File: config.mk
export PLATFORM = ihp-sg13g2
export DESIGN_NAME = input_conditioner_flat
export DESIGN_NICKNAME = d
export VERILOG_FILES = /design/src/rtl/input_cond_pkg.sv /design/src/rtl/input_conditioner_if.sv /design/src/rtl/debounce_channel.sv /design/src/rtl/input_conditioner.sv /design/src/flat_wrapper.sv
export SDC_FILE = /design/constraint.sdc
export NUM_CORES = 1
export LEC_CHECK = 0
export BUFFER_PORTS_ARGS = -buffer_cell sg13g2_buf_2
export CAP_MARGIN = 20
export CORE_MARGIN = 24
export CORE_UTILIZATION = 30
export CTS_CLUSTER_DIAMETER = 100
export CTS_CLUSTER_SIZE = 5
export DETAILED_ROUTE_END_ITERATION = 8
export SLEW_MARGIN = 40
export SYNTH_ARGS = -nofsm -noshare
export SYNTH_HDL_FRONTEND = slang
export SYNTH_SLANG_ARGS = --single-unit
File: constraint.sdc
create_clock -name clock -period 9.31 [get_ports clock]
set_clock_uncertainty 0.15 [all_clocks]
set_input_delay 2.793 -clock clock [delete_from_list [all_inputs] [get_ports clock]]
set_output_delay 2.793 -clock clock [all_outputs]
set_load 0.1 [all_outputs]
File: src/rtl/input_cond_pkg.sv
// Shared defaults and width helpers for the input conditioner slice.
package input_cond_pkg;

  localparam int unsigned DEF_CHANNELS        = 16;
  localparam int unsigned DEF_SYNC_STAGES     = 2;
  localparam int unsigned DEF_DEBOUNCE_CYCLES = 1000;
  localparam logic        DEF_RESET_LEVEL     = 1'b0;

  // Width of a channel index; never narrower than one bit.
  function automatic int unsigned idx_width(input int unsigned channels);
    return (channels <= 2) ? 1 : $clog2(channels);
  endfunction

  // Width of the debounce counter, which counts 0 .. DEBOUNCE_CYCLES-1.
  function automatic int unsigned cnt_width(input int unsigned cycles);
    return (cycles <= 2) ? 1 : $clog2(cycles);
  endfunction

endpackage

File: src/rtl/input_conditioner_if.sv
// Valid/ready event handshake carrying the channel index and edge direction.
interface input_conditioner_if #(
  parameter int unsigned IDX_W = 4
);
  logic             evt_valid;
  logic             evt_ready;
  logic [IDX_W-1:0] evt_channel;
  logic             evt_rising;

  modport master (output evt_valid, output evt_channel, output evt_rising, input evt_ready);
  modport slave  (input evt_valid, input evt_channel, input evt_rising, output evt_ready);
endinterface

File: src/rtl/debounce_channel.sv
// One channel: synchronizer chain, stability counter, edge strobes.
module debounce_channel
  import input_cond_pkg::*;
#(
  parameter int unsigned SYNC_STAGES     = DEF_SYNC_STAGES,
  parameter int unsigned DEBOUNCE_CYCLES = DEF_DEBOUNCE_CYCLES,
  parameter logic        RESET_LEVEL     = DEF_RESET_LEVEL
) (
  input  logic clock,
  input  logic reset,
  input  logic raw,
  output logic level,
  output logic rise,
  output logic fall,
  output logic change
);

  localparam int unsigned CNT_W = cnt_width(DEBOUNCE_CYCLES);
  localparam logic [CNT_W-1:0] CNT_LAST = CNT_W'(DEBOUNCE_CYCLES - 1);

  logic [SYNC_STAGES-1:0] sync;
  logic [CNT_W-1:0]       count;
  logic                   s;

  assign s = sync[SYNC_STAGES-1];

  // Change is accepted on the edge where a mismatch has persisted long enough.
  assign change = (s != level) && (count == CNT_LAST);

  // Synchronizer shift chain.
  always_ff @(posedge clock or posedge reset) begin
    if (reset) sync <= {SYNC_STAGES{RESET_LEVEL}};
    else       sync <= {sync[SYNC_STAGES-2:0], raw};
  end

  // Stability counter and debounced level with one-cycle edge strobes.
  always_ff @(posedge clock or posedge reset) begin
    if (reset) begin
      count <= '0;
      level <= RESET_LEVEL;
      rise  <= 1'b0;
      fall  <= 1'b0;
    end else begin
      rise <= change && !level;
      fall <= change && level;
      if (change) begin
        level <= ~level;
        count <= '0;
      end else if (s == level) begin
        count <= '0;
      end else begin
        count <= count + CNT_W'(1);
      end
    end
  end

endmodule

File: src/rtl/input_conditioner.sv
// Debounces CHANNELS raw inputs and serialises accepted changes as events.
module input_conditioner
  import input_cond_pkg::*;
#(
  parameter int unsigned CHANNELS        = DEF_CHANNELS,
  parameter int unsigned SYNC_STAGES     = DEF_SYNC_STAGES,
  parameter int unsigned DEBOUNCE_CYCLES = DEF_DEBOUNCE_CYCLES,
  parameter logic        RESET_LEVEL     = DEF_RESET_LEVEL
) (
  input  logic                clock,
  input  logic                reset,
  input  logic [CHANNELS-1:0] raw_in,
  output logic [CHANNELS-1:0] level_out,
  output logic [CHANNELS-1:0] rise_pulse,
  output logic [CHANNELS-1:0] fall_pulse,
  output logic [CHANNELS-1:0] pending,
  output logic                overflow,
  input_conditioner_if.master evt
);

  localparam int unsigned IDX_W = idx_width(CHANNELS);

  logic [CHANNELS-1:0] change;
  logic [CHANNELS-1:0] dir;
  logic [CHANNELS-1:0] dir_next;
  logic [CHANNELS-1:0] clear;
  logic [CHANNELS-1:0] avail;
  logic [IDX_W-1:0]    sel;
  logic                found;
  logic                accept;

  for (genvar i = 0; i < CHANNELS; i++) begin : g_ch
    debounce_channel #(
      .SYNC_STAGES    (SYNC_STAGES),
      .DEBOUNCE_CYCLES(DEBOUNCE_CYCLES),
      .RESET_LEVEL    (RESET_LEVEL)
    ) u_ch (
      .clock (clock),
      .reset (reset),
      .raw   (raw_in[i]),
      .level (level_out[i]),
      .rise  (rise_pulse[i]),
      .fall  (fall_pulse[i]),
      .change(change[i])
    );
  end

  assign accept = evt.evt_valid && evt.evt_ready;

  // Acceptance clear mask, next direction, and lowest-index selection among
  // pending bits that survive this edge. Selection ignores bits being set on
  // this same edge so a new event appears one cycle after its pending bit.
  always_comb begin
    clear = '0;
    if (accept) clear[evt.evt_channel] = 1'b1;
    dir_next = (dir & ~change) | (~level_out & change);
    avail    = pending & ~clear;
    sel      = '0;
    found    = 1'b0;
    for (int unsigned i = 0; i < CHANNELS; i++) begin
      if (avail[i] && !found) begin
        found = 1'b1;
        sel   = IDX_W'(i);
      end
    end
  end

  // Pending/direction bookkeeping, sticky overflow and the event register.
  always_ff @(posedge clock or posedge reset) begin
    if (reset) begin
      pending         <= '0;
      dir             <= '0;
      overflow        <= 1'b0;
      evt.evt_valid   <= 1'b0;
      evt.evt_channel <= '0;
      evt.evt_rising  <= 1'b0;
    end else begin
      pending  <= avail | change;
      dir      <= dir_next;
      overflow <= overflow | (|(change & avail));
      if (!evt.evt_valid || accept) begin
        evt.evt_valid   <= found;
        evt.evt_channel <= found ? sel : '0;
        evt.evt_rising  <= found ? dir_next[sel] : 1'b0;
      end else begin
        // Held event: channel frozen, direction follows an overwrite.
        evt.evt_rising <= dir_next[evt.evt_channel];
      end
    end
  end

endmodule

File: src/flat_wrapper.sv
// flat-port wrapper written by rule: the top's interface ports become plain ports
module input_conditioner_flat import input_cond_pkg::*;
#(
  parameter int unsigned CHANNELS        = DEF_CHANNELS,
  parameter int unsigned SYNC_STAGES     = DEF_SYNC_STAGES,
  parameter int unsigned DEBOUNCE_CYCLES = DEF_DEBOUNCE_CYCLES,
  parameter logic        RESET_LEVEL     = DEF_RESET_LEVEL
)
  (clock, reset, raw_in, level_out, rise_pulse, fall_pulse, pending, overflow, evt_evt_valid, evt_evt_channel, evt_evt_rising, evt_evt_ready);
  input_conditioner_if #(.IDX_W(4)) evt_i ();
  input  logic clock;
  input  logic reset;
  input  logic [CHANNELS-1:0] raw_in;
  output logic [CHANNELS-1:0] level_out;
  output logic [CHANNELS-1:0] rise_pulse;
  output logic [CHANNELS-1:0] fall_pulse;
  output logic [CHANNELS-1:0] pending;
  output logic overflow;
  output wire logic [$bits(evt_i.evt_valid)-1:0] evt_evt_valid;
  output wire logic [$bits(evt_i.evt_channel)-1:0] evt_evt_channel;
  output wire logic [$bits(evt_i.evt_rising)-1:0] evt_evt_rising;
  input wire logic [$bits(evt_i.evt_ready)-1:0] evt_evt_ready;
  assign evt_evt_valid = evt_i.evt_valid;
  assign evt_evt_channel = evt_i.evt_channel;
  assign evt_evt_rising = evt_i.evt_rising;
  assign evt_i.evt_ready = evt_evt_ready;
  input_conditioner #(.CHANNELS(CHANNELS), .SYNC_STAGES(SYNC_STAGES), .DEBOUNCE_CYCLES(DEBOUNCE_CYCLES), .RESET_LEVEL(RESET_LEVEL)) u_core (.clock(clock), .reset(reset), .raw_in(raw_in), .level_out(level_out), .rise_pulse(rise_pulse), .fall_pulse(fall_pulse), .pending(pending), .overflow(overflow), .evt(evt_i));
endmodule
==> results.cfg, run 1 <==
[status]
status = finished, violations left
violations = fanout limit

[pwr]
combPwrFrac_pct = 11.1
p_int_mw = 3.105
p_seq_share_pct = 44.6
power_density_mw_per_mm2 = 145.4
p_switching_mw = 0.7774
pwr-share-clk_pct = 44.2
leakage_nw = 3197
ir_worst_vdd_uv = 2522
switching_share_pct = 20.01
total_power_mw = 3.886

[grt]
grt_remaining_overflow = 0
grtUsageTotal_pct = 4.748
antenna_found_initial = 0
grt_pass1_vias = 8277
grt_max_degree = 17
grt_pass1_wl_um = 57340

[synthesis]
syn_inst = 1199
syn_area_mm2 = 0.02269
muxShareOfSynthArea_pct = 1.751
synth_compound_area_share_pct = 2.166
yosys.area_share.xor_xnor_pct = 11.39
synth_common_cells = dfrbpq_1 (279), nor2_1 (219), xnor2_1 (114)
synth_fp_nets = 1218
synth.most_common_cell = dfrbpq_1
yosysTopAreaCell = dfrbpq_1
ys_ff_latch = 279
synth-simple-area-share_pct = 19.26
synth_comb_area_leader = simple AND/OR/NAND/NOR gates
syn_area_per_cell_um2 = 18.92
yosysWarnings = 1
ys_top_cells_by_area = dfrbpq_1 (60%), xnor2_1 (7.3%), nor2_1 (7.0%)
synth-seq-area-share_pct = 60.24
synth-main-ff-cell = dfrbpq_1
yosysTopAreaCellShare_pct = 60.24
yosys.cell_types.count = 32

[timing]
final.min_clock_period_ps = 4634
setup_violations = 0
rsz0062_at_grt = false
finalCritPeriodShare_pct = 49.77
tightestPinTransition_ps = 433.4
max_freq_mhz = 215.8
slew_violations = 0
hold_violations = 0
relSlewSlack_pct = 82.71
fanout_violations = 1
final.setup.tns_ps = 0

[setup_path]
critPathSlowestCell = o21ai_1
crit_type = in2reg
path_delay_family = simple AND/OR/NAND/NOR gates
path_cells = buf_2, nand3b_1, or3_1, a22oi_1, nand4_1, nand2b_1, o21ai_1, mux4_1, a221oi_1, a21o_1
worst_ep_arrival_time_ps = 4760
crit_buf_inv = 1
cp-end-kind = flop
required_ps = 9440
cp_slowest_stage_delay_ps = 280
critPathLaunchType = primary input
worst-path-max-fanout = 8

[clock_network]
clk_latency_ps = 400
root_buffer = buf_8
cts_resized = 0
htree_num_levels = 4
cts_tree = built
cts_hold_buf = 0
postCtsSetupBuffers = 0
path_clk_slew_ps = 20
numCtsBuffers = 74
ctsLongestPathBuffers = 3
clock-sinks = 279

[route]
vias_per_cell = 6.064
dr.pass1.iters = 4
num_vias = 8011
drtIter0Drc = 353
wl_um = 37390
wl_per_cell_um = 28.31
postRouteAntennaNets = 0
drc = 0

[floorplanning]
placementRows = 72
die_w_um = 323.0
die-area_mm2 = 0.1043
num_tap_cells = 0
placeableCoreArea_mm2 = 0.07472
dieHeight_um = 323.0
ioPinCount = 90
start_util_pct = 30.36

[placement]
place_area_mm2 = 0.02304
finalWeightedCongestion = 0.4841
io_buffer_count = 89
place_hpwl_um = 28530

[cells_and_area]
nets = 1331
syn_to_final_growth_pct = 17.82
drive_above_1_share_pct = 13.18
finalInstanceArea_mm2 = 0.02673

[run]
drv_cap = 0

[min_path]
hold_path.class = reg2reg
## per-stage QoR
| step | instances | utilization [%] | hold WS, ps | worst slack [ps] |
|---|---|---|---|---|
| after floorplan | 1199 | - | 33.58 | 1450 |
| after global placement | 1236 | 30.83 | 33.89 | 4390 |
| after detailed placement | 1236 | 30.83 | 34.22 | 4324 |
| after CTS | 1320 | 35.77 | 34.57 | 4752 |
| after global routing | 1320 | 35.77 | 34.92 | 4588 |
| final | 1321 | 35.77 | 36.31 | 4676 |
## final timing paths
kind	from	to	slack [ps]	cells past startpoint
max	evt_evt_ready	u_core.evt.evt_rising	4680	10
min	u_core.g_ch[15].u_ch.sync[0]	u_core.g_ch[15].u_ch.sync[1]	40	0
max reg2reg	u_core.evt.evt_channel[0]	u_core.evt.evt_rising	6810	11
min reg2reg	u_core.g_ch[15].u_ch.sync[0]	u_core.g_ch[15].u_ch.sync[1]	40	0
max in group asynchronous	reset	u_core.g_ch[10].u_ch.sync[0]	4890	9
min in group asynchronous	reset	u_core.g_ch[11].u_ch.sync[0]	2530	2
## routing by layer
metal   vias to the layer above  wire, um  track usage (%)
Metal1                     4307         -                -
Metal2                     3605     20540            11.84
Metal3                       97     16210            7.494
Metal4                        2       620          0.09397
Metal5                        -        16                0
## worst reg2reg max path: cells and delay by family (launching register included)
kind | cells | stage delay (ps)
flip-flops | 1 | 180
multiplexers | 1 | 210
buffers and inverters | 3 | 500
AND/OR/NAND/NOR | 3 | 580
AO/OA/AOI/OAI | 4 | 780
## sequential cells by signal, summed over array words and instances (netlist names)
register and count:
u_core.g_ch.u_ch.rise 16, u_core.dir 16, u_core.overflow 1, u_core.evt.evt_channel 4, u_core.evt.evt_valid 1, u_core.evt.evt_rising 1, u_core.g_ch.u_ch.sync 32, u_core.pending 16
u_core.g_ch.u_ch.fall 16, u_core.g_ch.u_ch.count 160, u_core.g_ch.u_ch.level 16
## placed cells by master, fill, tap and decap left out, types with 4 or more instances in the layout
cell type    n
or2_1       12
nand4_1     34
o21ai_1     15
buf_1       47
and3_1      18
and4_1      13
nor4_1       9
inv_1       69
xor2_1      64
buf_16      80
a22oi_1      7
nor3_1      20
a21oi_1     22
nor2b_1      4
nand3b_1    13
and2_1      16
dfrbpq_1   279
nand3_1     30
mux4_1       9
nand2b_1    28
buf_2       89
nor2_1     219
nand2_1     90
a21o_1       4
xnor2_1    114
## cell families (layout without fill, tap and decap cells)
group,count (synthesis),in the layout
AO/OA/AOI/OAI,50,50
XOR/XNOR,178,178
buffers and inverters,168,289
flip-flops,279,279
multiplexers,12,12
other,0,1
AND/OR/NAND/NOR,512,512
## power by group through the flow
stage	Combinational [mW]	Clock, mW	Sequential [mW]
5_1_grt	0.459	1.79	1.74
2_1_floorplan	0.234	0	1.88
3_3_place_gp	0.434	0	1.75
3_5_place_dp	0.434	0	1.75
6_report	0.432	1.72	1.73
4_1_cts	0.436	1.73	1.74
## area by class of cell
cell class                 count  area (um2)
clock inverter                 2       12.70
antenna                        1       5.443
clock buffer                  82        3676
multi-input combinational    752        7844
fill                        4549       47990
sequential                   279       13670
timing repair buffer         136        1149
inverter                      69       377.4
(Power assumes the default switching activity.)
==> inputs of run 2 (changes only) <==
ABC_AREA = 1   (was default)
clock period = 3.74 ns   (was 9.31 ns; I/O delays follow)
==> run 2 against run 1 <==
The run still ends with fanout limit unresolved. Wire length grew 5.3%. Flip-flop and latch count unchanged. Combinational power increased to 2.8 times the previous value. Synthesized cell count rose by 12%. Via count is 12% higher. Area after synthesis down 2.4%. Non-clock buffer count rose by 9. Global-route usage up 0.32 points. Final area down 0.62%. Largest power group unchanged.
==> results.cfg, run 2 <==
[clock_network]
htree_num_levels = 4
path_clk_slew_ps = 20
numCtsBuffers = 74
ctsLongestPathBuffers = 3
clock-sinks = 279
root_buffer = buf_8
cts_resized = 0
cts_hold_buf = 0
clk_latency_ps = 390
postCtsSetupBuffers = 0
cts_tree = built

[synthesis]
syn_area_per_cell_um2 = 16.56
yosysTopAreaCell = dfrbpq_1
synth-main-ff-cell = dfrbpq_1
yosysWarnings = 1
yosysTopAreaCellShare_pct = 61.70
synth.most_common_cell = dfrbpq_1
synth_common_cells = dfrbpq_1 (279), nor2_1 (232), inv_1 (210)
synth-seq-area-share_pct = 61.70
synth_fp_nets = 1357
syn_inst = 1338
yosys.cell_types.count = 27
syn_area_mm2 = 0.02215
ys_ff_latch = 279
ys_top_cells_by_area = dfrbpq_1 (62%), nor2_1 (7.6%), nor3_1 (5.2%)

[placement]
place_area_mm2 = 0.02289
place_hpwl_um = 30130
finalWeightedCongestion = 0.4968
io_buffer_count = 89

[pwr]
ir_worst_vdd_uv = 8402
leakage_nw = 3082
power_density_mw_per_mm2 = 369.3

[floorplanning]
die_w_um = 319.7
ioPinCount = 90
dieHeight_um = 319.7
num_tap_cells = 0
placeableCoreArea_mm2 = 0.07291
start_util_pct = 30.38
placementRows = 71
die-area_mm2 = 0.1022

[cells_and_area]
final_cell_mix = dfrbpq_1 (279), nor2_1 (232), inv_1 (209)
largest_reg_flops = 160
finalInstanceArea_mm2 = 0.02656
reg_top3 = u_core.g_ch.u_ch.count: 160 flops, u_core.g_ch.u_ch.sync: 32 flops
nets = 1517
antennaDiodeCount = 0
largest-register = u_core.g_ch.u_ch.count
syn_to_final_growth_pct = 19.91
fill_cells = 4506
drive_above_1_share_pct = 14.08
utilization_pct = 36.43
layout_commonest_cell = dfrbpq_1

[route]
drtIter0Drc = 408
wl_um = 39360
postRouteAntennaNets = 0
dr.pass1.iters = 5
drc = 0
vias_per_cell = 5.937
wl_per_cell_um = 26.13
num_vias = 8941

[grt]
antenna_found_initial = 0
grt_pass1_vias = 9193
grt_remaining_overflow = 0
grtUsageTotal_pct = 5.066
grt_pass1_wl_um = 60980
grt_max_degree = 17

[timing]
max_freq_mhz = 327.9
final.min_clock_period_ps = 3050
tightestPinTransition_ps = 458.7
slew_violations = 0
fanout_violations = 1
setup_violations = 0
rsz0062_at_grt = false
final.setup.tns_ps = 0
finalCritPeriodShare_pct = 81.56
hold_violations = 0
relSlewSlack_pct = 81.70
hold_slack_ps = 38.92

[setup_path]
cp-end-kind = flop
worst_ep_arrival_time_ps = 3180
worst-path-max-fanout = 8
critPathLaunchType = primary input
required_ps = 3870
crit_type = in2reg

[run]
drv_cap = 0

[min_path]
hold_path.class = reg2reg

[status]
status = finished, violations left
violations = fanout limit
## run 2: cell count changes after synthesis, sizes merged, moves of 13 or more
cell,previous run,this run
inv,69,213
nor3,20,131
xnor2,114,17
nand2,90,159
xor2,64,18
nor2b,5,46
buf,99,61
a21oi,22,48
nor2,219,241
nand4,34,19
and3,18,4
nand2b,28,14
and4,13,0
nand3b,13,0
## run 2: report_power, final
part           internal, mW  switching, mW
combinational         0.309          0.910
sequential             4.23         0.0821
clock                  3.12           1.16
## run 2: cells by family (layout without fill, tap and decap cells)
logic type      Yosys count  count (layout)  synth area share [%]
xor+xnor                 35              35                 2.293
compound gates           79              79                 3.415
flops                   279             279                 61.70
simple gates            671             671                 25.08
buf+inv                 274             442                 7.518
## run 2: worst paths after layout
| kind | startpoint | end | slack [ps] | depth (start not counted) |
|---|---|---|---|---|
| worst max-delay path | evt_evt_ready | u_core.evt.evt_rising | 690 | 19 |
| worst min-delay path | u_core.g_ch[13].u_ch.sync[0] | u_core.g_ch[13].u_ch.sync[1] | 40 | 0 |
| worst max register to register | u_core.evt.evt_channel[1] | u_core.evt.evt_rising | 1180 | 18 |
| worst min register to register | u_core.g_ch[13].u_ch.sync[0] | u_core.g_ch[13].u_ch.sync[1] | 40 | 0 |
| max in group asynchronous | reset | u_core.g_ch[2].u_ch.count[0] | 1720 | 6 |
| min in group asynchronous | reset | u_core.g_ch[12].u_ch.count[7] | 820 | 2 |
## run 2: layer usage
metal   global-route usage [%]  vias to the layer above  wire length (um)
Metal1                       -                     4739                 -
Metal2                   12.41                     4042             21200
Metal3                   8.224                      151             17280
Metal4                 0.03728                        9               846
Metal5                       0                        -                24
## run 2: worst max-delay path: stages
cell and delay [ps]:
buf_2 70, nand2_2 130, nor2_2 150, nand2_1 70
nand2_1 80, nand2_2 70, nor2_2 90, nand4_1 220
nor3_2 180, nand3_1 230, nand3_1 160, buf_1 190
a21oi_1 90, nand2b_1 60, nand3_1 80, nand3_1 60
nand2_2 50, nand2_2 30, nand2_2 40
## run 2: metrics by stage
stage | power (mW) | std cells | worst slack, ps
after floorplan | 5.293 | 1338 | 831.9
after global placement | 5.539 | 1422 | 429.3
after detailed placement | 5.556 | 1422 | 331.8
after CTS | 9.851 | 1506 | 750.0
after global routing | 10.10 | 1506 | 536.9
final | 9.811 | 1506 | 689.8
## run 2: final cells by class
| class | count | area (um2) | area share [%] |
|---|---|---|---|
| Inverter | 213 | 1181 | 4.446 |
| Timing Repair Buffer | 145 | 1221 | 4.597 |
| Clock buffer | 81 | 3652 | 13.75 |
| Clock inverter | 3 | 21.77 | 0.08196 |
| Sequential cell | 279 | 13670 | 51.45 |
| Multi-Input combinational cell | 785 | 6820 | 25.67 |
==> inputs of run 3 (changes only) <==
clock period = 3.1 ns   (was 3.74 ns; I/O delays follow)
==> run 3 against run 2 <==
Non-clock buffer count rose by 5. Die area did not move. Largest cell class unchanged. The run still ends with fanout limit unresolved. Largest power group unchanged. First-iteration DRC count rose by 4.4%. Global-route usage barely moved. Combinational power rose by 23%. Register-to-register slack got worse by 530 ps.
==> results.cfg, run 3 (synthesized netlist as in run 2, its figures left out) <==
[status]
status = finished, violations left
violations = fanout limit

[route]
wl_per_cell_um = 25.78
drtIter0Drc = 426
wl_um = 38950
postRouteAntennaNets = 0
drc = 0
num_vias = 8932
vias_per_cell = 5.911
dr.pass1.iters = 4

[grt]
antenna_found_initial = 0
grt_pass1_vias = 9237
grtUsageTotal_pct = 5.036
grt_pass1_wl_um = 60830
grt_max_degree = 17
grt_remaining_overflow = 0

[timing]
slew_violations = 0
final.min_clock_period_ps = 2790
hold_slack_ps = 39.04
relSlewSlack_pct = 77.55
setup_violations = 0
final.setup.tns_ps = 0
fanout_violations = 1
tightestPinTransition_ps = 563.0
max_freq_mhz = 358.5
rsz0062_at_grt = false
hold_violations = 0
finalCritPeriodShare_pct = 89.99

[clock_network]
cts_resized = 0
postCtsSetupBuffers = 0
clock-sinks = 279
numCtsBuffers = 74
ctsLongestPathBuffers = 3
clk_latency_ps = 400
cts_hold_buf = 0
htree_num_levels = 4
root_buffer = buf_8
cts_tree = built
path_clk_slew_ps = 20

[cells_and_area]
nets = 1522
finalInstanceArea_mm2 = 0.02663
largest_reg_flops = 160
largest-register = u_core.g_ch.u_ch.count
final_cell_mix = dfrbpq_1 (279), nor2_1 (232), inv_1 (210)
fill_cells = 4517
drive_above_1_share_pct = 14.10
syn_to_final_growth_pct = 20.22
reg_top3 = u_core.g_ch.u_ch.count: 160 flops, u_core.g_ch.u_ch.sync: 32 flops
layout_commonest_cell = dfrbpq_1
antennaDiodeCount = 0

[floorplanning]
dieHeight_um = 319.7
die-area_mm2 = 0.1022
die_w_um = 319.7
placementRows = 71
ioPinCount = 90
start_util_pct = 30.38
placeableCoreArea_mm2 = 0.07291
num_tap_cells = 0

[min_path]
hold_path.class = reg2reg

[setup_path]
critPathLaunchType = primary input
crit_type = in2reg
required_ps = 3220
worst_ep_arrival_time_ps = 2910
cp-end-kind = flop
worst-path-max-fanout = 8

[placement]
place_hpwl_um = 30130
place_area_mm2 = 0.02294
io_buffer_count = 89
finalWeightedCongestion = 0.5031

[run]
drv_cap = 0

[pwr]
leakage_nw = 3073
total_power_mw = 11.86
power_density_mw_per_mm2 = 445.4
ir_worst_vdd_uv = 15660
-- run 3: critical path, cell delays in order --
cell,delay [ps]
buf_2,70
nand2_2,130
nor2_2,160
nand2_1,80
nand2_1,90
nand2_2,70
nor2_2,90
nand4_1,210
nor3_2,190
nand3_1,200
nand3_1,150
buf_2,150
a21oi_1,80
nand2b_1,60
nand3_1,70
nand3_1,60
nand2_2,50
nand2_2,30
nand2_2,30
-- run 3: metrics by stage --
step | util, % | std cells | worst slack, ps
global placement | 31.47 | 1427 | 58.28
CTS | 36.53 | 1511 | 421.0
floorplan | - | 1338 | 383.9
detailed placement | 31.47 | 1427 | -3.800
finish | 36.53 | 1511 | 310.4
global route | 36.53 | 1511 | 133.9
-- run 3: path summary, 6_finish.rpt --
path                       cells past startpoint  slack (ps)                           end                         from
hold / removal                                 0          40   u_core.g_ch[5].u_ch.sync[1]  u_core.g_ch[5].u_ch.sync[0]
hold reg to reg                                0          40   u_core.g_ch[5].u_ch.sync[1]  u_core.g_ch[5].u_ch.sync[0]
max in group asynchronous                      5        1410             u_core.pending[1]                        reset
min in group asynchronous                      3         780  u_core.g_ch[6].u_ch.count[8]                        reset
setup reg to reg                              16         650         u_core.evt.evt_rising    u_core.evt.evt_channel[0]
setup / recovery                              19         310         u_core.evt.evt_rising                evt_evt_ready
-- run 3: routing by layer --
| metal | share of wire, % | routed length (um) | global-route usage [%] |
|---|---|---|---|
| Metal3 | 44 | 17250 | 8.201 |
| Metal5 | 0 | 0 | 0 |
| Metal2 | 53 | 20650 | 12.27 |
| Metal4 | 2.7 | 1058 | 0.07042 |
-- run 3: cell type report --
type / count / area [um2] / area share, %
clock buffer: 82 / 3676 / 13.80
clock inverter: 2 / 12.70 / 0.04769
inverter: 213 / 1181 / 4.435
multi-input combinational: 785 / 6820 / 25.61
sequential: 279 / 13670 / 51.32
timing repair buffer: 150 / 1276 / 4.789
-- run 3: where the power goes --
group / internal, mW / switching (mW) / total (mW)
registers: 5.10 / 0.0942 / 5.20
logic: 0.385 / 1.11 / 1.50
clock network: 3.78 / 1.38 / 5.17
